**config.mk**
```make
export PLATFORM = ihp-sg13g2
export DESIGN_NAME = dust_cmd_sequencer
export DESIGN_NICKNAME = d
export VERILOG_FILES = /design/src/rtl/dust_cmd_sequencer.sv
export SDC_FILE = /design/constraint.sdc
export NUM_CORES = 1
export LEC_CHECK = 0
export BUFFER_PORTS_ARGS = -buffer_cell sg13g2_buf_4
export CORE_UTILIZATION = 35
export DETAILED_ROUTE_END_ITERATION = 10
export PLACE_DENSITY_LB_ADDON = 0.2
export SLEW_MARGIN = 20
export SYNTH_ARGS = -nofsm -noshare
export SYNTH_HDL_FRONTEND = slang
export SYNTH_SLANG_ARGS = --single-unit
```
**constraint.sdc**
```tcl
create_clock -name CLK_IN -period 2.15 [get_ports CLK_IN]
set_clock_uncertainty 0.1 [all_clocks]
set_input_delay 0.1075 -clock CLK_IN [delete_from_list [all_inputs] [get_ports CLK_IN]]
set_output_delay 0.1075 -clock CLK_IN [all_outputs]
set_load 0.02 [all_outputs]
```
**src/rtl/dust_cmd_sequencer.sv**
```systemverilog
// dust_cmd_sequencer: emits one command frame on the single-wire pulse link
// (wake pulses, interval-encoded amplitude word MSB first, arm pulses, scan
// pulses). An abort forces the line quiet until the receiver has timed out.
//
// Handshake: start is a level request sampled only while idle (busy=0); it
// is not queued. abort is sampled only while a frame is running, and is
// ignored during the quiet period. done/aborted are single-cycle pulses.
//
// The state register drives combinational "this cycle" outputs, and those
// outputs are registered. DATA_OUT and busy therefore lag the state by one
// cycle, which gives the one-cycle start latency. done needs one extra
// stage so that it lands in the cycle after the last low cycle of the frame.
module dust_cmd_sequencer #(
    parameter int N_BITS    = 4,
    parameter int SHORT_GAP = 3,
    parameter int LONG_GAP  = 7,
    parameter int SEP_GAP   = 1,
    parameter int SCAN_GAP  = 4,
    parameter int TIMEOUT   = 10
) (
    input  logic              CLK_IN,
    input  logic              rst_n,
    input  logic              start,
    input  logic              abort,
    input  logic [N_BITS-1:0] amp,
    input  logic [7:0]        scan_count,
    output logic              DATA_OUT,
    output logic              busy,
    output logic              done,
    output logic              aborted,
    output logic [2:0]        o_dbg_state
);

    localparam int BW = (N_BITS > 1) ? $clog2(N_BITS) : 1;
    localparam int CW = 8;

    // Gap counters load (length - 1) and count down to zero.
    localparam logic [CW-1:0] C_SHORT = CW'(SHORT_GAP - 1);
    localparam logic [CW-1:0] C_LONG  = CW'(LONG_GAP - 1);
    localparam logic [CW-1:0] C_SEP   = CW'(SEP_GAP - 1);
    localparam logic [CW-1:0] C_SCAN  = CW'(SCAN_GAP - 1);
    localparam logic [CW-1:0] C_QUIET = CW'(TIMEOUT + 1);
    localparam logic [BW-1:0] C_MSB   = BW'(N_BITS - 1);

    typedef enum logic [2:0] {
        S_IDLE  = 3'd0,
        S_WAKE  = 3'd1,
        S_SYM_A = 3'd2,
        S_SYM_B = 3'd3,
        S_SYM_C = 3'd4,
        S_ARM   = 3'd5,
        S_SCAN  = 3'd6,
        S_QUIET = 3'd7
    } state_t;

    state_t              r_state;
    logic                r_in_gap;
    logic [CW-1:0]       r_cnt;
    logic [7:0]          r_rep;
    logic [BW-1:0]       r_bit;
    logic [N_BITS-1:0]   r_amp;
    logic [7:0]          r_scan;
    logic                r_data;
    logic                r_busy;
    logic                r_done_pre;
    logic                r_done;
    logic                r_aborted;

    state_t              w_state_nxt;
    logic                w_in_gap_nxt;
    logic [CW-1:0]       w_cnt_nxt;
    logic [7:0]          w_rep_nxt;
    logic [BW-1:0]       w_bit_nxt;
    logic [N_BITS-1:0]   w_amp_nxt;
    logic [7:0]          w_scan_nxt;
    logic                w_data;
    logic                w_busy;
    logic                w_fin;
    logic                w_abt_fin;
    logic [CW-1:0]       w_gap_len;
    logic                w_cur_bit;

    assign w_cur_bit = r_amp[r_bit];

    // Select the gap that follows the pulse of the current element.
    always_comb begin
        w_gap_len = C_SEP;
        case (r_state)
            S_SYM_A: w_gap_len = w_cur_bit ? C_LONG : C_SHORT;
            S_SYM_B: w_gap_len = w_cur_bit ? C_SHORT : C_LONG;
            S_SCAN:  w_gap_len = C_SCAN;
            default: w_gap_len = C_SEP;
        endcase
    end

    // Next-state logic: each element is one pulse cycle followed by its gap.
    always_comb begin
        w_state_nxt  = r_state;
        w_in_gap_nxt = r_in_gap;
        w_cnt_nxt    = r_cnt;
        w_rep_nxt    = r_rep;
        w_bit_nxt    = r_bit;
        w_amp_nxt    = r_amp;
        w_scan_nxt   = r_scan;
        w_data       = 1'b0;
        w_busy       = (r_state != S_IDLE);
        w_fin        = 1'b0;
        w_abt_fin    = 1'b0;

        if (r_state == S_IDLE) begin
            if (start) begin
                w_state_nxt  = S_WAKE;
                w_in_gap_nxt = 1'b0;
                w_rep_nxt    = 8'd0;
                w_bit_nxt    = C_MSB;
                w_amp_nxt    = amp;
                w_scan_nxt   = scan_count;
            end
        end else if (r_state == S_QUIET) begin
            if (r_cnt == '0) begin
                w_state_nxt = S_IDLE;
                w_abt_fin   = 1'b1;
                w_busy      = 1'b0;
            end else begin
                w_cnt_nxt = r_cnt - 1'b1;
            end
        end else if (abort) begin
            // Pulse in flight is suppressed this cycle; line stays low after.
            w_state_nxt  = S_QUIET;
            w_cnt_nxt    = C_QUIET;
            w_in_gap_nxt = 1'b0;
        end else if (!r_in_gap) begin
            w_data       = 1'b1;
            w_in_gap_nxt = 1'b1;
            w_cnt_nxt    = w_gap_len;
        end else if (r_cnt != '0) begin
            w_cnt_nxt = r_cnt - 1'b1;
        end else begin
            w_in_gap_nxt = 1'b0;
            case (r_state)
                S_WAKE: begin
                    if (r_rep == 8'd2) begin
                        w_state_nxt = S_SYM_A;
                        w_rep_nxt   = 8'd0;
                    end else begin
                        w_rep_nxt = r_rep + 8'd1;
                    end
                end
                S_SYM_A: w_state_nxt = S_SYM_B;
                S_SYM_B: w_state_nxt = S_SYM_C;
                S_SYM_C: begin
                    if (r_bit == '0) begin
                        w_state_nxt = S_ARM;
                    end else begin
                        w_state_nxt = S_SYM_A;
                        w_bit_nxt   = r_bit - 1'b1;
                    end
                end
                S_ARM: begin
                    if (r_rep == 8'd1) begin
                        w_rep_nxt = 8'd0;
                        if (r_scan == 8'd0) begin
                            w_state_nxt = S_IDLE;
                            w_fin       = 1'b1;
                        end else begin
                            w_state_nxt = S_SCAN;
                        end
                    end else begin
                        w_rep_nxt = r_rep + 8'd1;
                    end
                end
                S_SCAN: begin
                    if (r_rep == r_scan - 8'd1) begin
                        w_state_nxt = S_IDLE;
                        w_rep_nxt   = 8'd0;
                        w_fin       = 1'b1;
                    end else begin
                        w_rep_nxt = r_rep + 8'd1;
                    end
                end
                default: w_state_nxt = S_IDLE;
            endcase
        end
    end

    // State, counters, latches and registered outputs.
    always_ff @(posedge CLK_IN or negedge rst_n) begin
        if (!rst_n) begin
            r_state    <= S_IDLE;
            r_in_gap   <= 1'b0;
            r_cnt      <= '0;
            r_rep      <= 8'd0;
            r_bit      <= '0;
            r_amp      <= '0;
            r_scan     <= 8'd0;
            r_data     <= 1'b0;
            r_busy     <= 1'b0;
            r_done_pre <= 1'b0;
            r_done     <= 1'b0;
            r_aborted  <= 1'b0;
        end else begin
            r_state    <= w_state_nxt;
            r_in_gap   <= w_in_gap_nxt;
            r_cnt      <= w_cnt_nxt;
            r_rep      <= w_rep_nxt;
            r_bit      <= w_bit_nxt;
            r_amp      <= w_amp_nxt;
            r_scan     <= w_scan_nxt;
            r_data     <= w_data;
            r_busy     <= w_busy;
            r_done_pre <= w_fin;
            r_done     <= r_done_pre;
            r_aborted  <= w_abt_fin;
        end
    end

    assign DATA_OUT    = r_data;
    assign busy        = r_busy;
    assign done        = r_done;
    assign aborted     = r_aborted;
    assign o_dbg_state = r_state;

endmodule

```
* After elaboration in Yosys (flattened, before gate mapping) *
Cells that the tools add are included.
Widths: inputs -> output; s select.

cells by class
  multiplexer cells = 66
  reduce and logical (&&, ||, !) cells = 16
  bitwise gates (word level) = 1
  add/sub/neg operators = 4
  $lt $le $gt $ge = 1
  eq/ne operators = 22

operators with widths
  operator             number
  $mux 8               14
  $mux 3               14
  $mux 1               25
  $pmux 8 s3           1
  $pmux 3 s6           1
  $logic_not 8->1      2
  $mux 2               8
  $sub 8x1->8 const B  2
  $ne 5x5->1 const B   3
  $reduce_and 7->1     2
  $eq 3x3->1 const B   4
  $ne 2x2->1 const B   5
  $pmux 3 s3           1
  $add 8x1->8 const B  1
  $eq 8x1->1 const B   1
  $eq 8x2->1 const B   1
  $eq 8x8->1           1
  $reduce_bool 4->1    2
  $reduce_bool 8->1    1
  $eq 3x2->1 const B   2
  $reduce_and 6->1     1
  $ne 4x2->1 const B   1
  $ne 4x4->1 const B   1
  $reduce_and 2->1     2
  other kinds (13)     14

word-level totals
  word-level logic and storage cells = 122
  register bits after elaboration = 39
  bits of input ports = 16

* Logic depth before layout (Yosys ltp) *
Gate-level depths: netlist of the first run.

  depth in word-level cells = 9
  depth in mapped cells = 8

* Worst setup path after synthesis of the first run *
Ideal clock, no wire load.

  path kind = reg-to-reg
  from = register r_scan[0]
  to = register r_rep[4]
  buffers on the path = 0
  required time = 1,927 ps
  cell stages (with the launch flop) = 7
  path slack = 719 ps
  clock period less this slack = 1,431 ps
  setup time = 123 ps
  arrival time = 1,208 ps
  cell sequence = dfrbpq_1 -> nor4_2 -> xor2_1 -> a221oi_1 -> or4_1 -> o21ai_1 -> o21ai_1

on the way
  word-level cells in the longest chain between the ends = 9

RTL lines
  item                    line  RTL
  start, declared         62    logic [7:0] r_scan;
  start signal, assigned  208   r_scan <= w_scan_nxt;
  $sub 8x1->8             173   if (r_rep == r_scan - 8'd1) begin
  $eq 8x8->1              173
  $mux 8                  173
  $pmux 8 s3              140   case (r_state)
  $mux 8                  136   end else if (r_cnt != '0) begin
  $mux 8                  132   end else if (!r_in_gap) begin
  $mux 8                  127   end else if (abort) begin
  $mux 8                  119   end else if (r_state == S_QUIET) begin
  $mux 8                  110   if (r_state == S_IDLE) begin
  end signal, assigned    205   r_rep <= w_rep_nxt;
  end, declared           59    logic [7:0] r_rep;

Every way passes these cells. The select of a mux whose other input is x is not followed.
A chain may end at the register's enable or synchronous reset.

* Worst setup path in the final report of the first run *
  from = register r_state[1] (netlist: o_dbg_state[1])
  to = register r_cnt[5]

on the way
  word-level cells in the longest chain between the ends = 3
  elaborated cells on any way between the ends = 7
  those cells by class = eq/ne (3); mux (1); bitwise (1); reduce/logical (2)

RTL lines
  item                                                 line      RTL
  start, declared                                      56        state_t r_state;
  start signal, assigned                               202       r_state <= w_state_nxt;
  $eq 3x3->1 or $logic_not 3->1 (tied branches)        119, 110
  $ne 4x2->1 (no source line) (tied with other cells)  -
  $reduce_and 3->1 (no source line)                    -
  end signal, assigned                                 204       r_cnt <= w_cnt_nxt;
  end, declared                                        58        logic [CW-1:0] r_cnt;

Parallel ways exist; a longest one is shown, timed or not.

==> metrics.cfg, run 1 <==
[detailed_routing]
top_layer_used = Metal4
drtIter0Drc = 167
first_pass_iters = 4
wl_metal3_um = 3930
routed_via_density = 6.65
routedWlPerCell_um = 24.6
ant_nets = 0
drc = 0
wl_um = 8310
vias = 2248
wl_metal2_um = 4180
route.metal4.wl_um = 193

[global_route]
grt_max_degree = 9
grt_pass1_vias = 2267
grt_pass1_wl_um = 13500
grt_antenna_before_repair = 0
grt-ovfl-total = 0
gr-usage-all-layers = 0.0542

[critical_path]
critPathLaunchType = flip-flop
r2r_slack_ns = 0.45
cp_top_family = buffers and inverters
path_common_cell = buf_1
crit_arrival_ns = 1.70
worst-path-buf-inv = 3
worst_path_max_delay_cell = o21ai_1
path_max_fanout = 7
cp_data_required_time_ns = 2.15
crit_path_end_kind = flip-flop
slowest_delay_ns = 0.24
critPathKind = reg -> reg
path_cells = buf_1 > and3_1 > buf_1 > nor2_1 > o21ai_1 > buf_1 > a21oi_1 > nand2b_1 > o21ai_1

[floorplanning]
coreArea_mm2 = 0.0124
num_tap_cells = 0
start_util = 0.362
fp-row-count = 29
fp.dieH_um = 148
boundaryPins = 23
die_x_um = 148
dieArea_mm2 = 0.0219

[timing]
tightest_slew_ns = 0.342
final_hold_viol_count = 0
finalCriticalPeriod_ns = 1.70
fin_hold_ws_ns = 0.0972
rsz0062_at_grt = no
fmax_mhz = 590
slew_headroom = 0.863
min_period_over_period = 0.789
setup_viol = 0
tns_ns = 0
drv_fanout = 0
drv_slew = 0

[clock_tree]
cts_root_buf = buf_4
ctsResizeCount = 0
cts_tree = built
htree_levels = 3
clk_path_buf_depth = 2
clock_latency_ns = 0.23
clk_pin_slew_ns = 0.05
cts_buffers = 9
numClockSinks = 39

[power]
finalPower_uw = 2800
ir_drop_v = 0.00724
clockPowerShare = 0.115
seqPwrFrac = 0.504
power_density_mw_per_mm2 = 534
p_leak_uw = 0.476
combPwrFrac = 0.381
internal_power_uw = 1920
switching_share = 0.315
p_sw_uw = 881

[final_layout]
num-nets-final = 355
fillers = 747
antenna_cells = 0
layout-drive-gt1-share = 0.112
fin_cells = 338
area_growth_pct = 17.1

[synth]
synth_area_leader_cell = dfrbpq_1
syn_area_mm2 = 0.00448
synthTopCellsByArea = dfrbpq_1 (43%), mux2_1 (6.9%), o21ai_1 (4.3%)
yosys_warnings = 1
synth_area_per_cell_um2 = 15.9
ys_dominant_reg_cell = dfrbpq_1
ys_ff_latch = 39
synth.top_cells.by_count = dfrbpq_1 (39), nor2_1 (21), o21ai_1 (21)
seq_area_frac_synth = 0.427
synth.distinct_cells = 32
synth.most_common_cell = dfrbpq_1
synth_top_area_frac = 0.427
synth_nets = 297
syn_inst = 281

[hold_path]
holdCritPathClass = reg -> reg

[placement]
placedCellCount = 313
place_hpwl_um = 6270
place_congestion = 0.471
io_buffer_count = 22

[run_status]
outcome = finished clean

[flow_run]
maxCapViolCount = 0

worst paths after layout:
path                                 from  endpoint  cells past startpoint
min in group asynchronous           rst_n  r_rep[1]                      2
max reg2reg                o_dbg_state[1]  r_cnt[5]                      9
max in group asynchronous           rst_n  r_cnt[3]                      4
min reg2reg                    r_done_pre      done                      0
max                        o_dbg_state[1]  r_cnt[5]                      9
min                            r_done_pre      done                      0
power by group through the flow:
stage	Combinational (uW)	Sequential, uW	Clock (uW)
6_report	1070	1410	322
5_1_grt	1190	1440	365
4_1_cts	1060	1420	331
3_5_place_dp	1040	1430	0
3_3_place_gp	1040	1420	0
2_1_floorplan	786	1410	0
kinds of logic (layout without fill, tap and decap cells):
family                 Yosys count  after routing  synth area share
AO/OA/AOI/OAI                   61             61             0.147
XOR/XNOR                         8              8            0.0259
buffers and inverters           23             80            0.0365
flip-flops                      39             39             0.427
multiplexers                    18             18            0.0774
AND/OR/NAND/NOR                132            132             0.286
repair_timing:
action                    4_1_cts  5_1_grt
setup buffers                   0        0
hold endpoints to repair       17        1
hold buffers                   14        1
registers in the layout, indices dropped and copies added (netlist names):
name and count:
r_cnt 8, r_rep 8, r_scan 8, r_amp 4, o_dbg_state 3, r_bit 2, DATA_OUT 1, aborted 1
busy 1, done 1, r_done_pre 1, r_in_gap 1
cell usage in the layout (no fill, tap or decap), types with 5 or more instances in the layout:
cell type and n:
nor2b_1 9, nor3_1 11, mux2_1 17, nand3_1 12
nand2_1 20, xor2_1 6, nand4_1 5, and2_1 5
or4_1 5, or2_1 7, a22oi_1 6, dlygate4sd3_1 15
nor2_1 21, a21oi_1 13, o21ai_1 21, buf_1 26
a221oi_1 10, a21o_1 10, nand2b_1 13, dfrbpq_1 39
buf_4 31, nor4_1 8, inv_1 8
final cells by class:
type	count	area, um^2	share of cell area
clock inverters	1	5.44	0.00104
repair buffers	63	753	0.144
multi-input cells	219	2410	0.459
clock buffers	9	131	0.0249
flip-flops and latches	39	1910	0.364
inverters	7	38.1	0.00727
stage by stage:
stage / instance area (um^2) / util / worst slack (ns)
6_report: 5240 / 0.424 / 0.454
5_1_grt: 5240 / 0.424 / 0.265
4_1_cts: 5230 / 0.423 / 0.433
3_5_place_dp: 4860 / 0.393 / 0.460
3_3_place_gp: 4860 / 0.393 / 0.505
2_1_floorplan: 4480 / - / 0.719
metal layers:
metal,global-route usage,vias up
Metal1,-,1171
Metal2,0.134,1027
Metal3,0.0879,50
Metal4,0,0
Metal5,0,-
worst register-to-register path, stage by stage (launching register included):
cell      delay, ns
dfrbpq_1       0.23
buf_1          0.16
and3_1         0.20
buf_1          0.14
nor2_1         0.11
o21ai_1        0.25
buf_1          0.20
a21oi_1        0.06
nand2b_1       0.09
o21ai_1        0.04
(Power assumes the default switching activity.)
==> run 2: changes to the inputs <==
clock period = 1.8 ns   (was 2.15 ns; I/O delays follow)
==> run 2 against run 1 <==
  * Via count down 2.6%
  * Total power up 20%
  * Cell area increased by 1.1%
  * Critical path depth decreased by 3
  * Largest power group unchanged
==> metrics.cfg, run 2 (synthesized netlist as in run 1, its figures left out) <==
[clock_tree]
numClockSinks = 39  ; unchanged
htree_levels = 3  ; unchanged
cts_tree = built
cts_buffers = 9  ; unchanged
cts_setup_buffers = 0  ; unchanged
cts_root_buf = buf_4
clk_pin_slew_ns = 0.04  ; about the same
clk_path_buf_depth = 2  ; unchanged
clock_latency_ns = 0.23  ; about the same

[critical_path]
slowest_delay_ns = 0.33  ; +0.09 ns
critPathLaunchType = flip-flop
path_max_fanout = 8  ; +1
timing.rr.end = r_rep[4]
cp_data_required_time_ns = 1.81  ; -0.34 ns
worst-path-buf-inv = 0  ; -3
cp_top_family = simple AND/OR/NAND/NOR gates
critPathKind = reg -> reg
r2r_cells = 6  ; -3
worst_path_max_delay_cell = nor4_2
crit_path_end_kind = flip-flop
r2r_slack_ns = 0.16  ; -0.30 ns
path_cells = nor4_2 > xor2_1 > a221oi_1 > or4_1 > o21ai_1 > o21ai_1
r2r-start = r_scan[0]
path_common_cell = o21ai_1
crit_arrival_ns = 1.66  ; -0.04 ns

[hold_path]
hold_path_depth = 0  ; unchanged
worstHoldStart = r_done_pre
min_to = done
holdCritPathClass = reg -> reg

[timing]
rsz0062_at_grt = no
tns_ns = 0  ; unchanged
drv_fanout = 0  ; unchanged
final_hold_viol_count = 0  ; unchanged
finalCriticalPeriod_ns = 1.64  ; -0.0511 ns
drv_slew = 0  ; unchanged
slew_headroom = 0.861  ; -0.00294
fmax_mhz = 608  ; +3.1%
setup_viol = 0  ; unchanged
tightest_slew_ns = 0.350  ; +0.00737 ns
min_period_over_period = 0.914  ; +0.125

[placement]
io_buffer_count = 22  ; unchanged
placedCellCount = 321  ; +2.6%
place_congestion = 0.470  ; -0.28%
place_hpwl_um = 6530  ; +4.1%

[final_layout]
antenna_cells = 0  ; unchanged
largestRegisters = r_cnt: 8 flops, r_rep: 8 flops, r_scan: 8 flops
area_growth_pct = 18.4
final_common_cell = dfrbpq_1
num-nets-final = 363  ; +2.3%
most-common-layout-cells = dfrbpq_1 (39), buf_1 (33), buf_4 (31)
fin_cells = 346  ; +2.4%
layout-drive-gt1-share = 0.113  ; +0.000291
post-route-util = 0.429  ; +0.00484

[detailed_routing]
wl_um = 8410  ; +1.3%
wl_metal3_um = 4100  ; +4.2%
drc = 0  ; unchanged
drtIter0Drc = 95  ; -43%
first_pass_iters = 4  ; unchanged
wl_metal2_um = 4250  ; +1.7%
vias = 2189  ; -2.6%
ant_nets = 0  ; unchanged
route.metal4.wl_um = 67  ; -65%
routed_via_density = 6.33  ; -4.9%
routedWlPerCell_um = 24.3  ; -1.1%

[floorplanning]
fp-row-count = 29  ; unchanged
die_x_um = 148  ; unchanged
start_util = 0.362  ; unchanged
coreArea_mm2 = 0.0124  ; unchanged
dieArea_mm2 = 0.0219  ; unchanged
fp.dieH_um = 148  ; unchanged
num_tap_cells = 0  ; unchanged
boundaryPins = 23  ; unchanged

[global_route]
grt_antenna_before_repair = 0  ; unchanged
gr-usage-all-layers = 0.0562  ; +0.00202
grt_pass1_vias = 2367  ; +4.4%
grt_pass1_wl_um = 14100  ; +4.1%
grt-ovfl-total = 0  ; unchanged
grt_max_degree = 9  ; unchanged

[power]
power_density_mw_per_mm2 = 633  ; +18%
ir_drop_v = 0.0113  ; +56%
p_leak_uw = 0.467  ; -2.0%

[flow_run]
maxCapViolCount = 0  ; unchanged

[run_status]
outcome = finished clean

==> run 2: cell types whose count changed in the layout (fill, tap and decap cells not counted) <==
cell   before  now
buf_2       0    1
buf_1      26   33
==> run 2: routing by layer <==
| metal | up-vias | share of wire | GRT usage |
|---|---|---|---|
| Metal2 | 988 | 0.50 | 0.128 |
| Metal5 | - | 0 | 0 |
| Metal3 | 14 | 0.49 | 0.0997 |
| Metal1 | 1187 | - | - |
| Metal4 | 0 | 0.0080 | 0 |
==> run 2: worst register-to-register path: stages, from the launching register on <==
cell	delay, ns
dfrbpq_1	0.24
nor4_2	0.33
xor2_1	0.17
a221oi_1	0.15
or4_1	0.30
o21ai_1	0.15
o21ai_1	0.09
==> run 2: through the flow <==
stage	worst slack (ns)	total power (uW)	hold slack, ns	area (um^2)
3_3_place_gp	0.214	2960	0.0890	4920
4_1_cts	0.163	3380	0.105	5300
6_report	0.156	3360	0.0986	5300
2_1_floorplan	0.369	2620	0.0836	4480
3_5_place_dp	0.177	2960	0.0924	4920
5_1_grt	0.0344	3590	0.118	5300
==> run 2: what timing repair did <==
action,CTS,global route
hold buffers,15,0
gates resized for setup,0,0
endpoints found under the hold margin,21,0
==> run 2: power by group <==
group | total, uW | internal, uW | switching, uW
clock | 382 | 185 | 197
combinational | 1300 | 611 | 684
sequential | 1680 | 1510 | 170
==> run 2: area by class of cell <==
| cell class | instances | area, um^2 |
|---|---|---|
| Clock inverter | 1 | 5.44 |
| Sequential cell | 39 | 1910 |
| Fill cell | 772 | 7060 |
| Clock buffer | 9 | 131 |
| Multi-Input combinational cell | 219 | 2410 |
| Inverter | 7 | 38.1 |
| Timing Repair Buffer | 71 | 813 |
==> run 2: worst max path at each step <==
stage               slack [ns]  cells after the start           start       end
floorplan                 0.37                      6       r_scan[0]  r_rep[4]
global placement          0.21                      9  o_dbg_state[0]  r_rep[1]
detailed placement        0.18                      6       r_scan[0]  r_rep[4]
CTS                       0.16                      6       r_scan[1]  r_rep[4]
global route              0.03                      6       r_scan[0]  r_rep[4]
finish                    0.16                      6       r_scan[0]  r_rep[4]
